## src/rtl/bot_icon.sv

```systemverilog
// Robot sprite overlay: places a rotated 16x16 icon at the bot's latched world position and
// produces a 4-bit icon code two clocks after the pixel coordinates arrive.
module bot_icon #(
    parameter int unsigned ICON_SIZE    = 16,
    parameter int unsigned SCALE_X      = 8,
    parameter int unsigned SCALE_Y      = 6,
    parameter int unsigned V_ACTIVE     = 768,
    parameter int unsigned BLINK_FRAMES = 15
) (
    input  logic        clock,
    input  logic        reset_n,
    input  logic        video_on,
    input  logic [11:0] pixel_row,
    input  logic [11:0] pixel_column,
    input  logic [7:0]  LocX,
    input  logic [7:0]  LocY,
    input  logic [7:0]  BotInfo,
    output logic [3:0]  icon
);

    localparam int unsigned IW   = $clog2(ICON_SIZE);
    localparam int unsigned FC_W = $clog2(BLINK_FRAMES);

    localparam logic signed [12:0] W_SIZE = 13'(ICON_SIZE);
    localparam logic signed [12:0] W_HALF = 13'(ICON_SIZE / 2);

    // Row bitmaps, pixel 0 in the two MSBs; two bits per pixel.
    localparam logic [2*ICON_SIZE-1:0] ORTH [16] = '{
        32'h0003_C000, 32'h000F_F000, 32'h003F_FC00, 32'h0002_8000,
        32'h0555_5550, 32'h06AA_AA90, 32'h06EA_AB90, 32'h06AA_AA90,
        32'h06AB_EA90, 32'h06AA_AA90, 32'h06BF_FE90, 32'h06AA_AA90,
        32'h0555_5550, 32'h0140_0140, 32'h0540_0150, 32'h0000_0000
    };

    localparam logic [2*ICON_SIZE-1:0] DIAG [16] = '{
        32'h0000_00F0, 32'h0000_03F0, 32'h0000_0FC0, 32'h0001_5700,
        32'h0016_A500, 32'h016A_A900, 32'h05AB_AA40, 32'h16AA_AA40,
        32'h1AAF_AA40, 32'h1AAA_A900, 32'h1ABF_A900, 32'h06AA_A400,
        32'h01AA_9000, 32'h0055_4000, 32'h0050_0000, 32'h0000_0000
    };

    // Per-frame state
    logic [6:0]      r_loc_x;
    logic [6:0]      r_loc_y;
    logic [2:0]      r_heading;
    logic            r_stall;
    logic [FC_W-1:0] r_frame_cnt;
    logic            r_blink;

    // Pipeline
    logic            r_s1_show;
    logic [IW-1:0]   r_s1_u;
    logic [IW-1:0]   r_s1_v;
    logic [2:0]      r_s1_head;
    logic [3:0]      r_icon;

    logic                    w_latch;
    logic signed [12:0]      w_cx;
    logic signed [12:0]      w_cy;
    logic signed [12:0]      w_x0;
    logic signed [12:0]      w_y0;
    logic signed [12:0]      w_u;
    logic signed [12:0]      w_v;
    logic                    w_inside;
    logic                    w_show;
    logic [IW-1:0]           w_r;
    logic [IW-1:0]           w_c;
    logic [2*ICON_SIZE-1:0]  w_row;
    logic [1:0]              w_pix;
    logic                    w_unused;

    assign w_unused = ^{LocX[7], LocY[7], BotInfo[6:3]};

    assign w_latch = (pixel_row == 12'(V_ACTIVE)) && (pixel_column == 12'd0);

    always_ff @(posedge clock or negedge reset_n) begin
        if (!reset_n) begin
            r_loc_x     <= '0;
            r_loc_y     <= '0;
            r_heading   <= '0;
            r_stall     <= 1'b0;
            r_frame_cnt <= '0;
            r_blink     <= 1'b0;
        end else if (w_latch) begin
            r_loc_x   <= LocX[6:0];
            r_loc_y   <= LocY[6:0];
            r_heading <= BotInfo[2:0];
            r_stall   <= BotInfo[7];
            if (r_frame_cnt == FC_W'(BLINK_FRAMES - 1)) begin
                r_frame_cnt <= '0;
                r_blink     <= ~r_blink;
            end else begin
                r_frame_cnt <= r_frame_cnt + FC_W'(1);
            end
        end
    end

    assign w_cx = 13'({6'd0, r_loc_x} * 13'(SCALE_X) + 13'(SCALE_X / 2));
    assign w_cy = 13'({6'd0, r_loc_y} * 13'(SCALE_Y) + 13'(SCALE_Y / 2));
    assign w_x0 = w_cx - W_HALF;
    assign w_y0 = w_cy - W_HALF;

    // Signed offsets clip at the screen edges; nothing wraps into 0..15.
    assign w_u = $signed({1'b0, pixel_column}) - w_x0;
    assign w_v = $signed({1'b0, pixel_row}) - w_y0;

    assign w_inside = (w_u >= 13'sd0) && (w_u < W_SIZE) && (w_v >= 13'sd0) && (w_v < W_SIZE);
    assign w_show   = w_inside && video_on && !(r_stall && r_blink);

    always_ff @(posedge clock or negedge reset_n) begin
        if (!reset_n) begin
            r_s1_show <= 1'b0;
            r_s1_u    <= '0;
            r_s1_v    <= '0;
            r_s1_head <= '0;
        end else begin
            r_s1_show <= w_show;
            r_s1_u    <= w_u[IW-1:0];
            r_s1_v    <= w_v[IW-1:0];
            r_s1_head <= r_heading;
        end
    end

    // Quarter-turn rotation by heading/2; ~x is (ICON_SIZE-1)-x.
    always_comb begin
        w_r = r_s1_v;
        w_c = r_s1_u;
        case (r_s1_head[2:1])
            2'd0: begin w_r = r_s1_v;  w_c = r_s1_u;  end
            2'd1: begin w_r = ~r_s1_u; w_c = r_s1_v;  end
            2'd2: begin w_r = ~r_s1_v; w_c = ~r_s1_u; end
            2'd3: begin w_r = r_s1_u;  w_c = ~r_s1_v; end
            default: begin w_r = r_s1_v; w_c = r_s1_u; end
        endcase
        w_row = r_s1_head[0] ? DIAG[w_r] : ORTH[w_r];
        w_pix = w_row[{~w_c, 1'b0} +: 2];
    end

    always_ff @(posedge clock or negedge reset_n) begin
        if (!reset_n) begin
            r_icon <= 4'd0;
        end else begin
            r_icon <= r_s1_show ? {2'b00, w_pix} : 4'd0;
        end
    end

    assign icon = r_icon;

endmodule
```

## config.mk

```make
export PLATFORM = ihp-sg13g2
export DESIGN_NAME = bot_icon
export DESIGN_NICKNAME = d
export VERILOG_FILES = /design/src/rtl/bot_icon.sv
export SDC_FILE = /design/constraint.sdc
export NUM_CORES = 1
export LEC_CHECK = 0
export BUFFER_PORTS_ARGS = -buffer_cell sg13g2_buf_2
export CAP_MARGIN = 20
export CORE_MARGIN = 18
export CORE_UTILIZATION = 60
export DETAILED_ROUTE_END_ITERATION = 7
export GPL_TIMING_DRIVEN = 0
export PLACE_DENSITY = 0.8
export SYNTH_ARGS = -nofsm -noshare
export SYNTH_HDL_FRONTEND = slang
export SYNTH_SLANG_ARGS = --single-unit
```

## constraint.sdc

```tcl
create_clock -name clock -period 5.4 [get_ports clock]
set_clock_uncertainty 0.15 [all_clocks]
set_input_delay 0.81 -clock clock [delete_from_list [all_inputs] [get_ports clock]]
set_output_delay 0.81 -clock clock [all_outputs]
set_load 0.005 [all_outputs]
```

# ---- After elaboration in Yosys (flattened, before gate mapping)
# Memories as Yosys holds them, arrays and structs flattened.
# Cells that the tools add are included.
dict set report word_totals {
  ff_bits 37
  mem_bits_ro 1024
  output_inout_bits 4
  memories 2
}
dict set report classes {
  add_sub_neg 7
  multipliers 1
  n_lt_le_gt_ge 5
  n_eq_ne 5
  shift 1
  muxes 9
  bitwise 5
  reduce_logical 11
}
# memory words width read_ports rd_ports_with_merged_regs wr line_no
set memory_table {}
lappend memory_table {{(no name shown)} 16 32 1 0 0 135} ;# w_row = r_s1_head[0] ? DIAG[w_r] : ORTH[w_r];
lappend memory_table {{(no name shown)} 16 32 1 0 0 135}
# operator n
set ops {}
lappend ops {{32-bit 2-to-1 mux} 5}
lappend ops {{4-bit one-hot mux with 4 select lines} 2}
lappend ops {{32-bit by 6-bit variable part select with 2-bit output} 1}
lappend ops {{13-bit by 1-bit >= comparator with 1-bit output, second input constant} 2}
lappend ops {{13-bit by 6-bit < comparator with 1-bit output, second input constant} 2}
lappend ops {{13-bit by 12-bit subtractor with 13-bit output} 2}
lappend ops {{11-bit by 4-bit subtractor with 12-bit output, second input constant} 2}
lappend ops {{12-bit by 10-bit equality test with 1-bit output, second input constant} 1}
lappend ops {{12-bit zero test} 1}
lappend ops {{4-bit inverter} 3}
lappend ops {{10-bit by 2-bit adder with 11-bit output, second input constant} 1}
lappend ops {{10-bit by 3-bit adder with 11-bit output, second input constant} 1}
lappend ops {{7-bit by 2-bit multiplier with 9-bit output, second input constant} 1}
lappend ops {{1-bit logical AND} 7}
lappend ops {{5-bit >= comparator, second input constant} 1}
lappend ops {{4-bit inverter with 5-bit output} 1}
lappend ops {{4-bit by 1-bit adder with 4-bit output, second input constant} 1}
lappend ops {{2-bit equality test, second input constant} 2}
lappend ops {{4-bit equality test, second input constant} 1}
lappend ops {{4-bit 2-to-1 mux} 1}
lappend ops {{2-bit by 1-bit equality test with 1-bit output, second input constant} 1}
lappend ops {{2-bit zero test} 1}
lappend ops {{2-bit 2-to-1 mux} 1}
lappend ops {{2-bit AND reduction} 1}
lappend ops {{other kinds (2)} 2}

# ---- Depth between registers and ports, before layout
# Gate-level depths: netlist of run 1.
dict set report depth {
  ltp_word 9
  depth_mapped 13
  depth_no_buf 10
}

# ---- Worst setup path before layout of run 1
# No wires, ideal clock.
dict set report synth_path {
  path_kind {input port to flip-flop}
  startpoint {input pixel_column[2]}
  endpoint {register r_s1_show}
  arrival_time_ps 2119
  required_time_ps 5130
  slack_ps 3012
  cell_stages 12
  n_path_buf 2
  cell_sequence {buf_4 -> nand2_2 -> o21ai_1 -> nand2_2 -> o21ai_1 -> nand4_1 -> buf_4 -> nand3b_1 -> a22oi_1 -> nand4_1 -> a221oi_1 -> and4_1}
}
dict set report synth_via {
  elab_chain_cells 7
  word_cells_on_any_way 8
  cone_classes {1 x add/sub; 2 x order compare; 5 x reduce/logical}
}
# item line_no
set synth_rtl {}
lappend synth_rtl {{start: declaration} 14} ;# input logic [11:0] pixel_column,
lappend synth_rtl {{13-bit by 12-bit subtractor with 13-bit output *} 104} ;# assign w_u = $signed({1'b0, pixel_column}) - w_x0;
lappend synth_rtl {{13-bit by 1-bit >= comparator with 1-bit output or 13-bit by 6-bit < comparator with 1-bit output (tied branches)} 107} ;# assign w_inside = (w_u >= 13'sd0) && (w_u < W_SIZE) && (w_v >= 13'sd0) && (w_v < W_SIZE);
lappend synth_rtl {{1-bit logical AND * (3 in series)} 107}
lappend synth_rtl {{1-bit logical AND * (2 in series)} 108} ;# assign w_show = w_inside && video_on && !(r_stall && r_blink);
lappend synth_rtl {{named net w_show} 65} ;# logic w_show;
lappend synth_rtl {{end signal: assignment} 117} ;# r_s1_show <= w_show;
lappend synth_rtl {{end: declaration} 51} ;# logic r_s1_show;
# The timed path passes the listed nets; every way through them passes the cells marked *.
# A chain may end at the register's enable or synchronous reset.

# ---- Worst setup path in the final report of run 1
dict set report layout_path {
  startpoint {input pixel_column[3]}
  endpoint {register r_s1_show}
}
# The elaborated chain is that of the path after synthesis.

==> impl_results.md, run 1 <==
- Status: finished clean
- Congestion Overflow GR: 0
- Inserted Clock Buffers: 9
- Area contributors post-synth: dfrbpq_1, o21ai_1, mux2_1
- Die Area: 21,210 µm²
- Cell Rows: 28
- Crit path max fanout: 7
- Clock Tree Buf Depth: 2
- Post-Synthesis Cells: 574
- CP max stage cell: and4_1
- Port Buf Inserts: 36
- Vias in the first global route: 4,171
- # DRC: 0
- Starting Density: 62.56%
- I/O pin cnt: 55
- H-tree depth: 3
- Worst-skew pair later-pin latency: 220 ps
- Metal2 WL: 7734 µm
- Top cells by count, synth: o21ai_1, nand2_1, nor2_1, a21oi_1, dfrbpq_1
- Number of max-cap violations: 0
- FF+latch count, synth: 37
- Number of DRC markers in iteration 0: 300
- Yosys cell types: 34
- Total GRT Usage: 10.06%
- Post-CTS sizing: 0
- N_diodes: 0
- Cell count after placement: 651
- Antenna violations before repair: 0
- Area of the mapped netlist: 7214 µm²
- First-pass GRT wire length: 25,340 µm
- Required time worst endpoint: 5350 ps
- Largest net degree at the start of global routing: 9
- Routed len/inst: 23.78 µm
- Max-slew violation count: 0
- Vias/cell: 6.830
- Crit path largest cell delay: 200 ps
- CP Cell Sequence: buf_2 -> nand2_2 -> o21ai_1 -> nand2_2 -> o21ai_1 -> nand4_1 -> buf_4 -> nand3b_1 -> a22oi_1 -> nand4_1 -> a221oi_1 -> and4_1
- Leakage power figure: 258.8 nW
- Final WL: 15,770 µm
- Sequential area share after synthesis: 25.13%
- Nets: 713
- Reg clk slew, reported paths: 40 ps
- Core area: 11,530 µm²
- Max-fanout violation count: 0
- Top-count cell post-synth: o21ai_1
- Synth area leader: dfrbpq_1
- WS Path Type: in2reg
- Worst slew pin tran: 352.8 ps
- Final antenna-violating net count: 0
- Layout area overhead: 10.69%
- Max Clk Rate: 0.4126 GHz
- Finished Layout Cells: 663
- Setup Total Neg Slack: 0 ps
- Clock sink total: 37
- Height of the die: 145.7 µm
- Top cell type's share of synthesized area: 25.13%
- Maximum vdd drop: 1.908 mV
- DR vias: 4,528
- Die W: 145.7 µm
- P per Cell Area: 76.11 nW/µm²
- RD Place Congestion: 0.5548
- Ys flop type: dfrbpq_1
- Root Buffer: buf_4
- Setup violators final: 0
- WP data arrival: 2370 ps
- 1st-pass router iterations: 5
- Post-CTS repair timing setup buffer count: 0
- Mean post-synth cell area: 12.57 µm²
- CTS tree: built
- Layout fillers: 603
- Hold-fix buffers at CTS: 0
- Metal4 Wirelength: 1562 µm
- Setup crit start kind: input port
- Period minus WS final: 2424 ps
- HPWL after DPL: 12,790 µm
- Endpoints failing hold: 0
- Slew HR: 85.93%
- YS warnings: 1
- Metal3 WL: 6468 µm
- RSZ-0062 raised after global routing: false
- Worst setup EP type: flip-flop
- Hold Crit Class: reg2reg
- Fin crit share: 44.88%
- Share of cells above drive strength 1: 12.37%
- N_taps: 0
==> metrics by stage <==
| stage | area, µm² | worst slack [ps] | power (mW) | hold slack [ps] | utilization (%) |
|---|---|---|---|---|---|
| CTS | 7985 | 2951 | 0.6078 | 59.31 | 69.24 |
| global placement | 7548 | 2778 | 0.4773 | 53.27 | 65.45 |
| floorplan | 7221 | 3012 | 0.4471 | 42.76 | - |
| global route | 7985 | 2775 | 0.6329 | 73.67 | 69.24 |
| detailed placement | 7838 | 2714 | 0.4843 | 53.77 | 67.97 |
| finish | 7985 | 2976 | 0.6078 | 56.26 | 69.24 |
==> registers in the layout (all words and copies together) (netlist names) <==
name / flops
r_s1_v: 4
r_heading: 3
r_stall: 1
r_loc_y: 7
r_s1_head: 3
r_loc_x: 7
r_s1_show: 1
icon: 2
r_s1_u: 4
r_frame_cnt: 4
r_blink: 1
==> worst max-delay path: cells and delay by family <==
family,cells,cell delay (ps)
AOI/OAI and AO/OA,4,560
buffers and inverters,2,220
and+or+nand+nor,6,770
==> path summary, 6_finish.rpt <==
path                                 start           end  slack (ps)  cells after the start
setup / recovery           pixel_column[3]     r_s1_show        2980                     12
hold / removal                r_heading[2]  r_s1_head[2]          60                      0
setup reg to reg              r_s1_head[2]       icon[0]        3020                     15
hold reg to reg               r_heading[2]  r_s1_head[2]          60                      0
max in group asynchronous          reset_n     r_s1_v[3]        3560                      5
min in group asynchronous          reset_n    r_loc_y[5]         810                      2
==> per-layer routing <==
metal   track usage, %  vias up  part of all wire [%]
Metal1               -     2228                     -
Metal5               0        -                     0
Metal2           27.10     2041                    49
Metal3           14.14      259                    41
Metal4          0.7382        0                   9.9
==> area by class of cell <==
type	count	area, µm²	share of cell area [%]
repair buffers	76	616.9	7.726
plain buffers	56	535.2	6.703
multi-input cells	460	4750	59.49
tie cells	2	14.52	0.1818
clock buffers	9	130.6	1.636
clock inverters	3	16.33	0.2045
inverters	20	108.9	1.363
flip-flops and latches	37	1813	22.70
==> layout by cell type, fill, tap and decap left out, types with 4 or more instances in the layout <==
master / n
nor4_1: 14
nand2_2: 4
a22oi_1: 7
xor2_1: 11
nand3_1: 26
dfrbpq_1: 37
nand3b_1: 5
inv_1: 23
and3_1: 4
xnor2_1: 25
nor2_1: 49
and2_1: 20
buf_4: 17
a21oi_1: 42
or2_1: 6
buf_1: 69
a221oi_1: 16
nor3_1: 15
o21ai_1: 67
buf_2: 54
a21o_1: 14
nand2b_1: 10
nor2b_1: 11
nand4_1: 25
and4_1: 4
nand2_1: 51
mux2_1: 24
==> kinds of logic after synthesis <==
family | after synthesis | synth area share [%]
other | 1 | 0.1006
flip-flops | 37 | 25.13
AND/OR/NAND/NOR | 252 | 31.72
AO/OA/AOI/OAI | 148 | 20.85
multiplexers | 24 | 6.036
buffers and inverters | 76 | 8.929
XOR/XNOR | 36 | 7.244
==> where the power goes <==
part	switching [mW]	internal, mW
sequential	0.00134	0.365
clock	0.0615	0.0626
combinational	0.0695	0.0475
total	0.132	0.475
(Power assumes the default switching activity.)
==> run 2, diff against run 1 <==
Settings changed: ABC_AREA set to 1, CORE_UTILIZATION 60 to 54, PLACE_DENSITY 0.8 to 0.77.
Clock period 5.4 ns to 2.2 ns, I/O delays scaled along.
==> run 2 against run 1 <==
Effect of this change:
- via count decreased by 19%
- synthesized cell count decreased by 4.9%
- synthesized area decreased by 12%
- first-iteration DRC count increased by 33%
- routed wire length decreased by 20%
- cell count decreased by 6.2%
- final area decreased by 11%
- total power increased by 140%
- die area decreased by 1.8%
==> impl_results.md, run 2 <==
- Worst r2r src: r_s1_head[1]
- 1st-pass router iterations: 5 (unchanged)
- Starting Density: 55.44% (-7.1 points)
- RD Place Congestion: 0.5484 (-1.2%)
- Area of placed instances: 6878 µm² (-12%)
- Slew HR: 86.61% (+0.69 points)
- Top cell type's share of synthesized area: 28.60% (+3.5 points)
- Fin util: 61.94% (-7.3 points)
- WS Path Type: reg2reg
- Total GRT Usage: 8.254% (-1.8 points)
- Max-slew violation count: 0 (unchanged)
- Area of the mapped netlist: 6338 µm² (-12%)
- Share of cells above drive strength 1: 20.42% (+8.0 points)
- Ys flop type: dfrbpq_1
- Setup WS pre-CTS: -24.37 ps (-2738 ps)
- Vias/cell: 5.926 (-13%)
- Commonest cells after routing, fill and taps aside: nand2_1, nor2_1, inv_1
- Height of the die: 144.3 µm (-0.90%)
- Layout area overhead: 11.71%
- Endpoints failing hold: 0 (unchanged)
- Mean post-synth cell area: 11.61 µm² (-7.6%)
- Max Clk Rate: 0.4887 GHz
- Core area: 11,430 µm² (-0.88%)
- Antenna violations before repair: 0 (unchanged)
- Root Buffer: buf_4
- Worst-skew pair later-pin latency: 220 ps (about the same)
- Number of DRC markers in iteration 0: 398 (+33%)
- Clock Tree Buf Depth: 2 (unchanged)
- Max-fanout violation count: 0 (unchanged)
- Layout fillers: 659 (+9.3%)
- Worst setup path endpoint: icon[1]
- WP data arrival: 1990 ps (-380 ps)
- RSZ-0062 raised after global routing: false
- Sequential area share after synthesis: 28.60% (+3.5 points)
- Status: finished clean
- RR Endpoint: icon[1]
- Die W: 144.3 µm (-0.90%)
- Fin crit share: 93.01%
- Post-Synthesis Cells: 546 (-4.9%)
- Inserted Clock Buffers: 9 (unchanged)
- Number of max-cap violations: 0 (unchanged)
- Clock sink total: 37 (unchanged)
- Period minus WS final: 2046 ps
- Top flop regs: r_loc_x (7), r_loc_y (7)
- Hold Crit Class: in2reg
- First-pass GRT wire length: 20,530 µm (-19%)
- I/O pin cnt: 55 (unchanged)
- # DRC: 0 (unchanged)
- Final setup margin: 153.8 ps (-2822 ps)
- FF+latch count, synth: 37 (unchanged)
- Reg clk slew, reported paths: 40 ps (about the same)
- H-tree depth: 3 (unchanged)
- Setup crit start: r_s1_head[1]
- CTS tree: built
- Crit path max fanout: 8 (+1)
- N_diodes: 0 (unchanged)
- Top cells by count, synth: nand2_1, nor2_1, inv_1, a21oi_1, nand3_1
- Commonest non-fill, non-tap cell in the layout: nand2_1
- Congestion Overflow GR: 0 (unchanged)
- Synth area leader: dfrbpq_1
- Setup crit start kind: flip-flop
- Path depth of the worst reg2reg path: 16 (+1)
- Final instance area: 7080 µm² (-11%)
- Maximum vdd drop: 5.086 mV (+170%)
- Required time worst endpoint: 2150 ps (-3200 ps)
- Routed len/inst: 20.30 µm (-15%)
- Setup violators final: 0 (unchanged)
- HPWL after DPL: 10,590 µm (-17%)
- Setup Total Neg Slack: 0 ps (unchanged)
- N_taps: 0 (unchanged)
- Nets: 672 (-5.8%)
- Setup slack, reg-to-reg: 150 ps (-2870 ps)
- Leakage power figure: 300.1 nW (+16%)
- P per Cell Area: 204.6 nW/µm² (+170%)
- DR vias: 3,686 (-19%)
- Area contributors post-synth: dfrbpq_1, nand2_1, a21oi_1
- Vias in the first global route: 3,639 (-13%)
- YS warnings: 1 (unchanged)
- Top-count cell post-synth: nand2_1
- Final WL: 12,630 µm (-20%)
- Largest net degree at the start of global routing: 9 (unchanged)
- Final antenna-violating net count: 0 (unchanged)
- Yosys cell types: 31 (-8.8%)
- Port Buf Inserts: 46 (+28%)
- Die Area: 20,830 µm² (-1.8%)
- Worst slew pin tran: 335.7 ps (-17.19 ps)
- Total power: 1.449 mW (+140%)
- Worst setup EP type: flip-flop
- Cell Rows: 28 (unchanged)
run 2: cell count changes after synthesis, sizes merged, moves of 15 or more:
cell / before / now
inv: 20 / 64
nand4: 25 / 4
buf: 56 / 13
o21ai: 67 / 29
a221oi: 16 / 1
nor2: 49 / 76
and2: 20 / 3
nand2: 55 / 131
run 2: cell type report:
class / instances / area, µm² / area share, %
multi-input cells: 431 / 4064 / 57.41
flip-flops and latches: 37 / 1813 / 25.60
repair buffers: 63 / 546.1 / 7.714
inverters: 64 / 366.5 / 5.177
clock buffers: 9 / 130.6 / 1.845
plain buffers: 13 / 128.8 / 1.820
clock inverters: 3 / 16.33 / 0.2307
tie cells: 2 / 14.52 / 0.2050
run 2: where the power goes:
part,internal (mW),switching (mW)
registers,0.883,0.00317
logic,0.0993,0.157
clock network,0.154,0.152
total,1.14,0.312
run 2: cells by family (layout without fill, tap and decap cells):
kind of cell / Yosys count / count (layout) / synth area share [%]
AO/OA/AOI/OAI: 89 / 89 / 13.08
AND/OR/NAND/NOR: 298 / 298 / 39.77
XOR/XNOR: 34 / 34 / 7.787
other: 1 / 2 / 0.1145
multiplexers: 10 / 10 / 2.863
buffers and inverters: 77 / 152 / 7.787
flip-flops: 37 / 37 / 28.60
run 2: what timing repair did:
| action | CTS | global route |
|---|---|---|
| hold buffers | 0 | 0 |
| pin swaps | 0 | 1 |
| setup buffers | 0 | 1 |
| endpoints found under the setup margin | 2 | 2 |
| gates resized for setup | 1 | 12 |
run 2: worst min-delay path by stage:
| stage | from | end | slack [ps] | cells after the start |
|---|---|---|---|---|
| finish | pixel_column[0] | r_s1_u[0] | 50 | 1 |
| global route | pixel_column[0] | r_s1_u[0] | 20 | 1 |
| CTS | pixel_column[0] | r_s1_u[0] | 40 | 1 |
| detailed placement | r_heading[1] | r_s1_head[1] | 50 | 0 |
| global placement | r_heading[1] | r_s1_head[1] | 50 | 0 |
| floorplan | r_heading[0] | r_s1_head[0] | 40 | 0 |
run 2: metrics by stage:
stage	instances	hold slack, ps
after floorplan	547	43.11
after global placement	593	49.02
final	622	52.02
after detailed placement	609	49.66
after global routing	622	17.13
after CTS	621	37.03
run 2: metal layers:
layer   GRT usage, %  wire length, µm  up-vias
Metal1             -                -     1937
Metal2         22.91             7012     1594
Metal3         11.34             4846      151
Metal4        0.3078              760        4
Metal5             0                7        -
run 2: critical path, cell delays in order (launching register included):
cell and delay (ps):
dfrbpq_1 210, buf_4 110, buf_2 120, nand2_1 70
o21ai_1 60, xnor2_1 80, buf_2 80, buf_2 120
nor2_1 140, nand2_1 150, inv_1 100, o21ai_1 110
a21oi_1 100, o21ai_1 70, a21oi_1 100, a21oi_1 90
a21oi_1 80
==> run 3, diff against run 2 <==
Settings changed: CELL_PAD_IN_SITES_DETAIL_PLACEMENT set to 1, CELL_PAD_IN_SITES_GLOBAL_PLACEMENT set to 1, CORE_UTILIZATION 54 to 40, PLACE_DENSITY 0.77 to 0.76.
==> run 3 against run 2 <==
Effect of this change:
- clock power rose by 6%
- die area grew 26%
- highest routed layer is now Metal4
- routed wire length grew 13%
- register-to-register slack about the same
- combinational power rose by 3%
- total power grew 1.7%
- worst hold slack worse by 2.6 ps
==> impl_results.md, run 3 (synthesis results as in run 2) <==
- Hold-fix buffers at CTS: 0 (unchanged)
- RSZ-0062 raised after global routing: true
- Total GRT Usage: 7.478% (-0.78 points)
- N_diodes: 0 (unchanged)
- Clock sink total: 37 (unchanged)
- Antenna violations before repair: 0 (unchanged)
- Worst setup EP type: flip-flop
- Max-slew violation count: 0 (unchanged)
- Top flop regs: r_loc_x (7), r_loc_y (7)
- Number of DRC markers in iteration 0: 242 (-39%)
- Maximum vdd drop: 5.571 mV (+9.5%)
- Share of cells above drive strength 1: 21.25% (+0.83 points)
- Core area: 15,630 µm² (+37%)
- Inserted Clock Buffers: 9 (unchanged)
- Hold WS: 49.44 ps (-2.578 ps)
- Period minus WS final: 2058 ps (+11.40 ps)
- Hold Crit Class: in2reg
- Die W: 161.9 µm (+12%)
- Setup crit start kind: flip-flop
- CTS tree: built
- Starting Density: 40.55% (-15 points)
- Layout fillers: 1,231 (+87%)
- Number of max-cap violations: 0 (unchanged)
- H-tree depth: 3 (unchanged)
- Fin crit share: 93.53% (+0.52 points)
- Setup violators final: 0 (unchanged)
- Cell count after placement: 609 (unchanged)
- N_taps: 0 (unchanged)
- Max-fanout violation count: 0 (unchanged)
- First-pass GRT wire length: 22,970 µm (+12%)
- Vias/cell: 5.759 (-2.8%)
- DR vias: 3,605 (-2.2%)
- Path depth of the worst reg2reg path: 16 (unchanged)
- WS Path Type: reg2reg
- Required time worst endpoint: 2150 ps (about the same)
- Final instance area: 7134 µm² (+0.77%)
- Port Buf Inserts: 46 (unchanged)
- Clock Tree Buf Depth: 2 (unchanged)
- Cell Rows: 33 (+18%)
- Finished Layout Cells: 626 (+0.64%)
- Layout area overhead: 12.57%
- Root Buffer: buf_4
- Routed len/inst: 22.71 µm (+12%)
- Final antenna-violating net count: 0 (unchanged)
- Slew HR: 83.86% (-2.8 points)
- Congestion Overflow GR: 0 (unchanged)
- Worst-skew pair later-pin latency: 220 ps (about the same)
- WP data arrival: 2010 ps (+20 ps)
- RD Place Congestion: 0.5086 (-7.3%)
- Worst slew pin tran: 404.8 ps (+69.14 ps)
- Final WL: 14,220 µm (+13%)
- Status: finished clean
- Crit path max fanout: 8 (unchanged)
- Height of the die: 161.9 µm (+12%)
- Worst hold stages: 1 (unchanged)
- Area of placed instances: 6878 µm² (unchanged)
- Vias in the first global route: 3,812 (+4.8%)
- Nets: 676 (+0.60%)
- Commonest non-fill, non-tap cell in the layout: nand2_1
- HPWL after DPL: 12,060 µm (+14%)
- 1st-pass router iterations: 4 (-1)
- I/O pin cnt: 55 (unchanged)
- Die Area: 26,200 µm² (+26%)
- Reg clk slew, reported paths: 40 ps (about the same)
- Setup Total Neg Slack: 0 ps (unchanged)
- Commonest cells after routing, fill and taps aside: nand2_1, nor2_1, inv_1
- Leakage power figure: 491.0 nW (+64%)
- # DRC: 0 (unchanged)
- Endpoints failing hold: 0 (unchanged)
- Max Clk Rate: 0.4860 GHz (-0.55%)
- P per Cell Area: 206.5 nW/µm² (+0.94%)
- Largest net degree at the start of global routing: 9 (unchanged)
==> run 3: final timing paths <==
| path | slack (ps) | to | startpoint |
|---|---|---|---|
| setup / recovery | 140 | icon[1] | r_s1_head[1] |
| hold / removal | 50 | r_s1_u[0] | pixel_column[0] |
| setup reg to reg | 140 | icon[1] | r_s1_head[1] |
| hold reg to reg | 60 | r_s1_head[0] | r_heading[0] |
| max in group asynchronous | 760 | r_blink | reset_n |
| min in group asynchronous | 290 | r_stall | reset_n |
==> run 3: layout make-up <==
type / instances / area, µm² / share of cell area [%]
plain buffers: 13 / 128.8 / 1.806
clock buffers: 9 / 130.6 / 1.831
clock inverters: 3 / 16.33 / 0.2289
inverters: 64 / 366.5 / 5.137
multi-input cells: 431 / 4090 / 57.32
flip-flops and latches: 37 / 1813 / 25.41
tie cells: 2 / 14.52 / 0.2035
repair buffers: 67 / 575.2 / 8.062
==> run 3: worst max-delay path, cell delays in order (launching register included) <==
cell	delay, ps
dfrbpq_1	220
buf_4	120
buf_2	120
nand2_1	70
o21ai_1	60
xnor2_1	230
nor2_2	140
inv_2	70
nand2_1	110
nor2_1	120
o21ai_1	100
nand2b_1	100
a21oi_1	80
o21ai_1	90
nand2_1	50
nand2_1	50
a21oi_1	60
==> run 3: layer usage <==
layer	track usage [%]	up-vias	wire length (µm)
Metal3	10.63	68	5585
Metal1	-	1938	-
Metal2	20.47	1599	8253
Metal5	0	-	0
Metal4	0	0	376
==> run 3: power breakdown <==
group	internal (mW)	total (mW)	switching [mW]
Sequential	0.882	0.885	0.00316
Clock	0.154	0.323	0.168
Combinational	0.102	0.265	0.164
Total	1.14	1.47	0.335
==> run 3: through the flow <==
step                setup WS (ps)  power, mW  util [%]
global placement            222.1      1.131     43.27
CTS                         7.387      1.470     45.03
floorplan                   485.9      1.052         -
detailed placement         -111.6      1.144     44.01
global route               -32.88      1.542     45.65
finish                      142.4      1.473     45.65
==> run 3: what timing repair did <==
item / CTS / global route
pin swaps: 0 / 5
resized for setup: 3 / 16
setup buffers: 0 / 5
endpoints found under the setup margin: 2 / 3
